`src/rtl/redmule_mx_encoder.sv`:
```
// redmule_mx_encoder: packs an FP16 stream into MXFP8 blocks (E4M3 elements + shared E8M0 scale).
// Optional MX_ENC_RNE_EN rounds mantissas to nearest-even; otherwise they are truncated.
module redmule_mx_encoder #(
  parameter int DATA_W    = 256,
  parameter int BITW      = 16,
  parameter int NUM_LANES = 1
) (
  input  logic                      clk_i,
  input  logic                      rst_ni,
  input  logic                      fp16_valid_i,
  output logic                      fp16_ready_o,
  input  logic [NUM_LANES*BITW-1:0] fp16_data_i,
  output logic                      mx_val_valid_o,
  input  logic                      mx_val_ready_i,
  output logic [DATA_W-1:0]         mx_val_data_o,
  output logic                      mx_exp_valid_o,
  input  logic                      mx_exp_ready_i,
  output logic [7:0]                mx_exp_data_o
);
  localparam int NUM_ELEMS  = DATA_W / 8;
  localparam int NUM_GROUPS = NUM_ELEMS / NUM_LANES;
  localparam int GW = NUM_GROUPS > 1 ? $clog2(NUM_GROUPS) : 1;
  localparam int IW = NUM_ELEMS > 1 ? $clog2(NUM_ELEMS) : 1;
  localparam logic [GW-1:0] LAST = GW'(NUM_GROUPS - 1);

  typedef enum logic [1:0] {COLLECT, SCALE, ENCODE, EMIT} state_t;

  state_t          state_q, state_d;
  logic [GW-1:0]   g_q;
  logic [4:0]      max_q, max_d;
  logic [BITW-1:0] blk_q [NUM_ELEMS];
  logic [7:0]      val_q [NUM_ELEMS];
  logic [7:0]      exp_q;
  logic            val_done_q, exp_done_q;
  logic [4:0]      lane_e [NUM_LANES];
  logic            in_hs, val_hs, exp_hs, last_g, emit_done;

  // The block max maps to E4M3 biased exponent 14; anything 14+ binades below flushes.
  function automatic logic [7:0] enc(logic [15:0] x, logic [4:0] mx);
    logic [6:0] e8;
    logic [3:0] m8;
    e8 = 7'(x[14:10]) - 7'(mx) + 7'd14;
    m8 = {1'b0, x[9:7]};
`ifdef MX_ENC_RNE_EN
    m8 = m8 + 4'(x[6] & ((|x[5:0]) | x[7]));
`endif
    if (x[14:10] == 5'd0) return {x[15], 7'd0};
    if (x[14:10] == 5'd31) return {x[15], 4'hF, 2'b00, |x[9:0]};
    if ($signed(e8) <= 7'sd0) return {x[15], 7'd0};
    e8 = e8 + 7'(m8[3]);
    if (e8 >= 7'd15) return {x[15], 4'hE, 3'h7};
    return {x[15], e8[3:0], m8[2:0]};
  endfunction

  for (genvar l = 0; l < NUM_LANES; l++) begin : g_lane
    assign lane_e[l] = fp16_data_i[BITW*l+10 +: 5];
  end

  for (genvar i = 0; i < NUM_ELEMS; i++) begin : g_out
    assign mx_val_data_o[8*i +: 8] = val_q[i];
  end

  assign fp16_ready_o   = state_q == COLLECT;
  assign mx_val_valid_o = state_q == EMIT && !val_done_q;
  assign mx_exp_valid_o = state_q == EMIT && !exp_done_q;
  assign mx_exp_data_o  = exp_q;
  assign in_hs     = fp16_valid_i & fp16_ready_o;
  assign val_hs    = mx_val_valid_o & mx_val_ready_i;
  assign exp_hs    = mx_exp_valid_o & mx_exp_ready_i;
  assign emit_done = (val_done_q | val_hs) & (exp_done_q | exp_hs);
  assign last_g    = g_q == LAST;

  always_comb begin
    max_d = max_q;
    for (int l = 0; l < NUM_LANES; l++)
      max_d = (lane_e[l] != 5'd0 && lane_e[l] != 5'd31 && lane_e[l] > max_d) ? lane_e[l] : max_d;
  end

  always_comb begin
    state_d = state_q;
    case (state_q)
      COLLECT: state_d = (in_hs && last_g) ? SCALE : COLLECT;
      SCALE:   state_d = ENCODE;
      ENCODE:  state_d = last_g ? EMIT : ENCODE;
      EMIT:    state_d = emit_done ? COLLECT : EMIT;
      default: state_d = COLLECT;
    endcase
  end

  always_ff @(posedge clk_i)
    if (in_hs)
      for (int l = 0; l < NUM_LANES; l++)
        blk_q[IW'(int'(g_q) * NUM_LANES + l)] <= fp16_data_i[BITW*l +: BITW];

  always_ff @(posedge clk_i or negedge rst_ni) begin
    if (!rst_ni) begin
      state_q    <= COLLECT;
      g_q        <= '0;
      max_q      <= '0;
      exp_q      <= '0;
      val_done_q <= 1'b0;
      exp_done_q <= 1'b0;
      for (int i = 0; i < NUM_ELEMS; i++) val_q[i] <= '0;
    end else begin
      state_q <= state_d;
      case (state_q)
        COLLECT: if (in_hs) begin
          g_q   <= last_g ? '0 : g_q + 1'b1;
          max_q <= max_d;
        end
        SCALE: begin
          exp_q <= max_q == 5'd0 ? 8'd127 : 8'(max_q) + 8'd105;
          g_q   <= '0;
        end
        ENCODE: begin
          for (int l = 0; l < NUM_LANES; l++)
            val_q[IW'(int'(g_q) * NUM_LANES + l)] <= enc(blk_q[IW'(int'(g_q) * NUM_LANES + l)], max_q);
          g_q <= last_g ? '0 : g_q + 1'b1;
        end
        EMIT: begin
          val_done_q <= emit_done ? 1'b0 : val_done_q | val_hs;
          exp_done_q <= emit_done ? 1'b0 : exp_done_q | exp_hs;
          if (emit_done) begin
            max_q <= '0;
            g_q   <= '0;
          end
        end
        default: ;
      endcase
    end
  end
endmodule
```
`config.mk`:
```
export PLATFORM = ihp-sg13g2
export DESIGN_NAME = redmule_mx_encoder
export DESIGN_NICKNAME = d
export VERILOG_FILES = /design/src/rtl/redmule_mx_encoder.sv
export SDC_FILE = /design/constraint.sdc
export NUM_CORES = 1
export LEC_CHECK = 0
export BUFFER_PORTS_ARGS = -buffer_cell sg13g2_buf_2
export CORE_MARGIN = 24
export CORE_UTILIZATION = 50
export CTS_CLUSTER_DIAMETER = 40
export CTS_CLUSTER_SIZE = 6
export DETAILED_ROUTE_END_ITERATION = 6
export PLACE_DENSITY_LB_ADDON = 0.15
export SLEW_MARGIN = 40
export SYNTH_ARGS = -nofsm -noshare
export SYNTH_HDL_FRONTEND = slang
export SYNTH_SLANG_ARGS = --single-unit
```
`constraint.sdc`:
```
create_clock -name clk_i -period 2.9 [get_ports clk_i]
set_input_delay 0.29 -clock clk_i [delete_from_list [all_inputs] [get_ports clk_i]]
set_output_delay 0.29 -clock clk_i [all_outputs]
set_load 0.005 [all_outputs]
```
==> results of run 1 <==
-- sequential cells by signal, summed over array words and instances (netlist names) --
| signal | flops |
|---|---|
| blk_q | 512 |
| exp_done_q | 1 |
| g_q | 5 |
| max_q | 5 |
| mx_exp_data_o | 7 |
| mx_val_data_o | 128 |
| state_q | 2 |
| val_done_q | 1 |
-- worst reg2reg max path: stages (launching register included) --
cell and delay (ns):
dfrbpq_1 0.20, buf_8 0.10, buf_8 0.09, buf_2 0.09, mux2_1 0.19, nand3_1 0.08
nand4_1 0.14, nor4_2 0.16, buf_2 0.14, buf_2 0.13, nand2_1 0.09, and4_1 0.13
nor3_2 0.21, buf_1 0.14, nor4_2 0.04, buf_2 0.09, o21ai_1 0.09, nand4_1 0.13
buf_4 0.12, buf_4 0.11, o21ai_1 0.13
-- final timing paths --
| check | from | end | slack, ns | depth (start not counted) |
|---|---|---|---|---|
| max in group asynchronous | rst_ni | max_q[3] | 1.93 | 5 |
| min reg2reg | mx_val_data_o[108] | mx_val_data_o[108] | 0.28 | 2 |
| max | g_q[0] | mx_val_data_o[17] | 0.17 | 20 |
| min in group asynchronous | rst_ni | mx_val_data_o[37] | 0.15 | 1 |
| max reg2reg | g_q[0] | mx_val_data_o[17] | 0.17 | 20 |
| min | mx_val_ready_i | val_done_q | 0.11 | 3 |
-- layout make-up --
type                    count  area [um^2]
clock buffers             192         8557
clock inverters            59        384.7
fillers                  5030        39470
inverters                  35        190.5
multi-input cells        1379        19010
flip-flops and latches    661        32380
tie cells                 640         4645
repair buffers            501         4284
-- routing by layer --
layer | GRT usage | vias up | part of all wire | wire (um)
Metal5 | 0 | - | 0.00032 | 36
Metal4 | 0.00008795 | 4 | 0.013 | 1426
Metal3 | 0.1678 | 279 | 0.47 | 52030
Metal2 | 0.2320 | 9550 | 0.52 | 57470
Metal1 | - | 10410 | - | -
-- timing repair --
item	4_1_cts	5_1_grt
setup buffers	0	17
resized for setup	0	20
endpoints found under the setup margin	0	108
-- cells in the final DEF (no fill, tap or decap), types with 4 or more instances in the layout --
master / count
a21o_1: 5
a21oi_1: 28
a221oi_1: 11
a22oi_1: 40
and2_1: 13
and3_1: 5
buf_1: 270
buf_16: 185
buf_2: 204
buf_4: 18
buf_8: 16
dfrbpq_1: 661
inv_1: 67
inv_2: 23
inv_4: 4
mux2_1: 567
mux4_1: 42
nand2_1: 198
nand2b_1: 12
nand3_1: 75
nand4_1: 23
nor2_1: 63
nor2b_1: 4
nor3_1: 17
nor4_1: 69
nor4_2: 9
o21ai_1: 158
or2_1: 9
or4_1: 4
tiehi: 512
tielo: 128
xnor2_1: 12
-- where the power goes --
group	internal (mW)	switching, mW
Clock	9.52	3.62
Combinational	4.60	4.68
Sequential	17.0	1.19
-- per-stage QoR --
stage	area, um^2	std cells	total power, mW	hold slack, ns	setup slack [ns]
after CTS	69220	3450	40.41	0.03438	0.006548
after detailed placement	60280	3199	27.21	0.2757	0.01543
after global routing	69450	3467	42.14	0.03739	-0.03328
final	69450	3467	40.62	0.1121	0.1721
after floorplan	59600	3107	24.54	0.2623	0.4976
after global placement	60280	3199	26.99	0.2700	0.04096
-- cells by family (layout without fill, tap and decap cells) --
family                    count (synthesis)  count (layout)
AOI/OAI and AO/OA                       243             243
DFF                                     661             661
and+or+nand+nor                         513             513
xor gates and xnor gates                 13              13
buffers and inverters                   427             787
other                                     2             640
muxes                                   610             610
==> flow_summary.ini, run 1 <==
[run_status]
outcome = finished, violations left
violations = max-fanout violations

[timing]
final_max_slew_viol_count = 0
fin_crit_sh = 0.9407
clock.fmax_ghz = 0.3666
setup_viol = 0
final.min_clock_period_ns = 2.728
tightest_slew_ns = 0.6743
timing.slew.headroom = 0.7311
clock_skew_ns = 0.01982
drv_fanout = 1
hold_violations = 0
setup_tns_ns = 0

[critical_path]
crit_fanout = 8
startpoint_type = flip-flop
critPathBufInv = 9
worst_path_max_delay_cell = nor3_2
end_kind = flip-flop
cp.required_ns = 3.15
cp_cell_sequence = buf_8 -> buf_8 -> buf_2 -> mux2_1 -> nand3_1 -> nand4_1 -> nor4_2 -> buf_2 -> buf_2 -> nand2_1 -> and4_1 -> nor3_2 -> buf_1 -> nor4_2 -> buf_2 -> o21ai_1 -> nand4_1 -> buf_4 -> buf_4 -> o21ai_1
slowest_delay_ns = 0.21
worstSetupPathType = flip-flop to flip-flop
arrival_ns = 2.98
cpMostUsedCell = buf_2
crit_family = buffers and inverters

[detailed_routing]
avgViaCountPerCell = 5.840
wirelength_um = 111000
vias = 20250
dr.pass1.iters = 5
drc = 0
ant_nets = 0
drt-initial-drc-count = 910
wl_per_cell_um = 32.01

[clock_tree]
cts-root-buf = buf_16
clockBufferDepth = 4
clock_sinks = 661
clock_latency_ns = 0.41
postCtsHoldBufs = 0
cts_buffers = 181
cts-htree-levels = 5
cts_tree = built
path_clk_slew_ns = 0.02

[yosys]
synth.distinct_cells = 35
synthMuxAreaShare = 0.2166
synth_common_cells = dfrbpq_1, mux2_1, buf_1
synth_area_per_cell_um2 = 22.27
ys.flop_type = dfrbpq_1
syn_area_mm2 = 0.05497
yosys.area_share.xor_xnor = 0.003433
synth_comb_area_leader = multiplexers
ys_warn_count = 1
synth_top_area_cell = dfrbpq_1
ys_seq_area_frac = 0.5891
ys_ff_latch = 661
synth_compound_area_frac = 0.04281
synth.most_common_cell = dfrbpq_1
netlist.area_leader.share = 0.5891
synth-simple-area-share = 0.08186
syn_inst = 2469
synth_area_leaders = dfrbpq_1, mux2_1, buf_1, mux4_1, nand2_1

[grt]
grt.total_usage = 0.09857
antenna_found_initial = 0
grt_pass1_vias = 21650
grt_max_degree = 17
grt_pass1_wl_um = 165300
grt_overflow = 0

[final_layout]
drive_above_1_share = 0.1347
area.growth.synth_to_final_pct = 26.34
fin_util = 0.6377
antenna_cells = 0
nets = 3420

[place]
hpwlAfterDp_um = 84820
place.gp.congestion = 0.6308
io_buffers = 159

[floorplanning]
tap_cells = 0
dieWidth_um = 379.6
pin_count = 288
die_y_um = 379.6
dieArea_mm2 = 0.1441
rows = 87
start_util = 0.5047
core_area_mm2 = 0.1089

[hold_path]
hold_class = input port to flip-flop

[power_and_ir_drop]
leakage_nw = 3019
vdd_drop_max_mv = 23.40
pwr_density_cell_mw_per_mm2 = 584.9

[flow_run]
cap_violations = 0
(Power assumes the default switching activity.)
==> run 2, diff against run 1 <==
--- a/config.mk
+++ b/config.mk
@@ -7,7 +7,7 @@
 export LEC_CHECK = 0
 export BUFFER_PORTS_ARGS = -buffer_cell sg13g2_buf_2
 export CORE_MARGIN = 24
-export CORE_UTILIZATION = 50
+export CORE_UTILIZATION = 58
 export CTS_CLUSTER_DIAMETER = 40
 export CTS_CLUSTER_SIZE = 6
 export DETAILED_ROUTE_END_ITERATION = 6
==> flow_summary.ini, run 2 (synthesized netlist as in run 1, its figures left out) <==
[detailed_routing]
top_layer_used = Metal5
metal2_length_um = 57350
drc = 0
wirelength_um = 111300
ant_nets = 0
metal4_length_um = 2750
dr.pass1.iters = 5
drt-initial-drc-count = 1086
vias = 20550
wl_metal3_um = 51190
wl_per_cell_um = 32.38
avgViaCountPerCell = 5.978

[critical_path]
worstSetupPathType = flip-flop to flip-flop
regToRegSetupSlack_ns = 0.09
cp-startpoint = g_q[0]
arrival_ns = 3.04
startpoint_type = flip-flop
cp.required_ns = 3.14
end_kind = flip-flop
reg2reg_depth = 18
crit_fanout = 7
crit_end = mx_val_data_o[74]
regToRegStartpoint = g_q[0]
r2r_end = mx_val_data_o[74]

[run_status]
violations = max-fanout violations
outcome = finished, violations left

[power_and_ir_drop]
internal_power_mw = 30.73
pwr-share-seq = 0.453
netSwitchingFraction = 0.2377
clkPwrFrac = 0.314
leakage_nw = 2101
p_total_mw = 40.31
pwr_density_cell_mw_per_mm2 = 583.9
switching_power_mw = 9.580
power_frac_comb = 0.233
vdd_drop_max_mv = 10.17

[grt]
grt_pass1_wl_um = 167100
grt_pass1_vias = 21650
antenna_found_initial = 0
grt_overflow = 0
grt.total_usage = 0.1120
grt_max_degree = 17

[final_layout]
final_cell_mix = dfrbpq_1, mux2_1, tiehi, buf_1, buf_2
fin_util = 0.7420
mostFrequentLayoutCell = dfrbpq_1
largest_register = blk_q
antenna_cells = 0
drive_above_1_share = 0.1323
area.growth.synth_to_final_pct = 25.58
fillers = 3508
layout.cells.non_filler = 3438
largest_reg_flops = 512
nets = 3410

[timing]
clock_skew_ns = 0.01310
final_max_slew_viol_count = 0
clock.fmax_ghz = 0.3565
timing.slew.headroom = 0.8166
setup_viol = 0
tightest_slew_ns = 0.4599
final.min_clock_period_ns = 2.805
hold_violations = 0
drv_fanout = 1
fin_crit_sh = 0.9674

[clock_tree]
clockBufferDepth = 4
cts-root-buf = buf_16
clock_latency_ns = 0.40
cts_tree = built
cts_buffers = 177
path_clk_slew_ns = 0.02
cts-htree-levels = 5
clock_sinks = 661

[place]
place.gp.congestion = 0.6079
dp_cells = 3189
hpwlAfterDp_um = 83940
io_buffers = 159

[floorplanning]
tap_cells = 0
dieArea_mm2 = 0.1266
die_y_um = 355.9
rows = 80
core_area_mm2 = 0.09304
dieWidth_um = 355.9
pin_count = 288
start_util = 0.5908

[flow_run]
cap_violations = 0

[hold_path]
hold_class = input port to flip-flop
-- run 2: changes by cell type in the layout (fill, tap and decap cells not counted), moves of 2 or more --
cell,before,now
buf_1,270,262
nor4_2,9,11
inv_4,4,6
inv_2,23,12
nor4_1,69,67
buf_2,204,200
buf_16,185,177
buf_4,18,25
inv_1,67,59
-- run 2: timing repair --
action                                  4_1_cts  5_1_grt
gates resized for setup                       4       36
endpoints found under the hold margin         0        0
endpoints found under the setup margin       65      109
gates cloned                                  0        0
setup buffers                                 6       15
pin swaps                                     7       20
hold buffers                                  0        0
-- run 2: power groups by stage --
stage | clock network, mW | logic [mW] | registers, mW
after CTS | 12.7 | 8.84 | 18.2
after global placement | 0 | 8.42 | 18.2
final | 12.7 | 9.39 | 18.2
after floorplan | 0 | 6.74 | 17.8
after detailed placement | 0 | 8.63 | 18.3
after global routing | 13.1 | 10.1 | 18.5
-- run 2: critical path, cell delays in order, from the launching register on --
cell	delay [ns]
dfrbpq_2	0.21
buf_8	0.10
buf_4	0.12
mux2_1	0.20
nand3_1	0.07
nand4_1	0.20
nor4_2	0.18
buf_2	0.13
nand3_1	0.09
buf_4	0.12
and4_1	0.11
nor3_2	0.24
buf_2	0.17
nor4_2	0.06
o21ai_1	0.11
nand4_1	0.13
buf_2	0.15
buf_1	0.12
o21ai_1	0.14
-- run 2: worst min-delay path by stage --
stage | start | to | slack, ns | cells after the start
after floorplan | blk_q[0][13] | blk_q[0][13] | 0.26 | 2
after global placement | mx_val_data_o[51] | mx_val_data_o[51] | 0.27 | 2
final | fp16_data_i[13] | max_q[3] | 0.08 | 3
after detailed placement | mx_val_data_o[46] | mx_val_data_o[46] | 0.27 | 2
after CTS | fp16_data_i[13] | max_q[3] | 0.02 | 3
after global routing | fp16_data_i[13] | max_q[3] | 0.02 | 3
-- run 2: area by class of cell --
type | count | area (um^2) | area share
flip-flops and latches | 661 | 32380 | 0.4691
multi-input cells | 1379 | 19020 | 0.2756
clock buffers | 186 | 8241 | 0.1194
tie cells | 640 | 4645 | 0.06728
repair buffers | 495 | 4267 | 0.06182
clock inverters | 42 | 283.0 | 0.004100
inverters | 35 | 190.5 | 0.002760
-- run 2: layer usage --
layer	vias to the layer above	GRT usage
Metal5	-	0
Metal4	2	0.001294
Metal3	458	0.1856
Metal2	9711	0.2692
Metal1	10380	-
-- run 2: metrics by stage --
step / TNS, ns / instance area [um^2] / setup slack, ns / hold WS [ns]
2_1_floorplan: 0 / 59600 / 0.4976 / 0.2623
6_report: 0 / 69030 / 0.09461 / 0.07943
3_3_place_gp: -0.02459 / 60110 / -0.005263 / 0.2697
5_1_grt: -0.5974 / 69030 / -0.05812 / 0.01540
3_5_place_dp: -3.238 / 60110 / -0.08866 / 0.2748
4_1_cts: 0 / 68720 / 0.002161 / 0.01503
==> run 3, diff against run 2 <==
--- a/config.mk
+++ b/config.mk
@@ -6,6 +6,7 @@
 export NUM_CORES = 1
 export LEC_CHECK = 0
 export BUFFER_PORTS_ARGS = -buffer_cell sg13g2_buf_2
+export CORE_ASPECT_RATIO = 0.75
 export CORE_MARGIN = 24
 export CORE_UTILIZATION = 58
 export CTS_CLUSTER_DIAMETER = 40
==> flow_summary.ini, run 3 (synthesized netlist as in run 1, its figures left out) <==
[run_status]
outcome = finished, violations left
violations = max-fanout violations

[timing]
setup_tns_ns = 0
setup_viol = 0
final.min_clock_period_ns = 2.772
tightest_slew_ns = 0.6696
hold_violations = 0
clock_skew_ns = 0.01062
setup_ws_ns = 0.1285
clock.fmax_ghz = 0.3608
final_max_slew_viol_count = 0
timing.hold.ws_ns = 0.09815
rsz0062_at_grt = true
drv_fanout = 1
fin_crit_sh = 0.9557
timing.slew.headroom = 0.7330

[final_layout]
drive_above_1_share = 0.1339
mostFrequentLayoutCell = dfrbpq_1
fin_util = 0.7511
fillers = 3486
largest_reg_flops = 512
antenna_cells = 0
largest_register = blk_q
nets = 3443
fin_area_mm2 = 0.06958
final_cell_mix = dfrbpq_1, mux2_1, tiehi, buf_1, buf_2
area.growth.synth_to_final_pct = 26.57
layout.cells.non_filler = 3466

[detailed_routing]
drc = 0
ant_nets = 0
vias = 20850
avgViaCountPerCell = 6.016
dr.pass1.iters = 4
wirelength_um = 116800
wl_per_cell_um = 33.71
drt-initial-drc-count = 1171

[clock_tree]
cts-htree-levels = 5
clock_latency_ns = 0.39
cts_tree = built
clockBufferDepth = 4
clock_sinks = 661
cts-root-buf = buf_16
cts_buffers = 171
path_clk_slew_ns = 0.02

[floorplanning]
start_util = 0.5934
pin_count = 288
die_y_um = 314.6
rows = 69
core_area_mm2 = 0.09264
tap_cells = 0
dieWidth_um = 403.5
dieArea_mm2 = 0.1269

[grt]
antenna_found_initial = 0
grt_overflow = 0
grt_pass1_vias = 22030
grt_pass1_wl_um = 172900
grt.total_usage = 0.1160
grt_max_degree = 17

[critical_path]
arrival_ns = 3.01
worstSetupPathType = flip-flop to flip-flop
cp_cell_sequence = nor2b_1 -> buf_2 -> nand3_1 -> nand4_1 -> buf_2 -> nor4_2 -> buf_2 -> a22oi_1 -> a221oi_1 -> buf_1 -> buf_1 -> o21ai_1 -> nand2_1 -> nor4_2 -> buf_2 -> nand4_1 -> buf_4 -> buf_16 -> o21ai_1
crit_fanout = 8
end_kind = flip-flop
reg2reg_depth = 19
cp.required_ns = 3.14
worst_path_max_delay_cell = nor2b_1
crit_family = buffers and inverters
critPathBufInv = 8
cpMostUsedCell = buf_2
critical_path_depth = 19
slowest_delay_ns = 0.37
startpoint_type = flip-flop

[power_and_ir_drop]
pwr_density_cell_mw_per_mm2 = 592.5
p_total_mw = 41.23
leakage_nw = 2049
vdd_drop_max_mv = 20.12

[flow_run]
cap_violations = 0

[place]
io_buffers = 159
pre_cts_slack_ns = 0.02572
place.gp.congestion = 0.5506
place_area_mm2 = 0.06073
dp_cells = 3224
hpwlAfterDp_um = 87550

[hold_path]
min_delay_path_depth = 3
hold_class = input port to flip-flop
==> run 3: final cells by class <==
class | count | area (um^2) | share of cell area
clock inverters | 36 | 237.7 | 0.003416
repair buffers | 534 | 4993 | 0.07176
clock buffers | 181 | 8123 | 0.1167
flip-flops and latches | 661 | 32380 | 0.4654
multi-input cells | 1379 | 19010 | 0.2732
tie cells | 640 | 4645 | 0.06676
inverters | 35 | 190.5 | 0.002738
==> run 3: power by group <==
group	total, mW	switching, mW	internal (mW)
sequential	18.3	1.27	17.0
combinational	10.4	4.99	5.43
clock	12.5	3.51	9.01
==> run 3: timing repair <==
item | CTS | global route
endpoints found under the hold margin | 0 | 0
hold buffers | 0 | 0
pin swaps | 3 | 35
setup endpoints to repair | 1 | 111
gates resized for setup | 1 | 33
setup buffers | 1 | 24
==> run 3: routing by layer <==
metal,vias to the layer above,GRT usage,wire [um]
Metal4,12,0.002296,3668
Metal2,9863,0.2768,60300
Metal1,10440,-,-
Metal3,540,0.1935,52790
Metal5,-,0,70
==> run 3: worst paths after layout <==
kind	start	end	slack [ns]
max	g_q[2]	mx_val_data_o[97]	0.13
min	mx_val_ready_i	val_done_q	0.1
max reg2reg	g_q[2]	mx_val_data_o[97]	0.13
min reg2reg	mx_val_data_o[118]	mx_val_data_o[118]	0.28
max in group asynchronous	rst_ni	mx_val_data_o[5]	1.84
min in group asynchronous	rst_ni	mx_val_data_o[54]	0.31
==> run 3: worst register-to-register path, stage delays in order (launching register included) <==
cell and delay, ns:
dfrbpq_1 0.23, nor2b_1 0.37, buf_2 0.20, nand3_1 0.08
nand4_1 0.05, buf_2 0.09, nor4_2 0.03, buf_2 0.10
a22oi_1 0.17, a221oi_1 0.13, buf_1 0.11, buf_1 0.09
o21ai_1 0.14, nand2_1 0.10, nor4_2 0.14, buf_2 0.13
nand4_1 0.12, buf_4 0.13, buf_16 0.09, o21ai_1 0.13
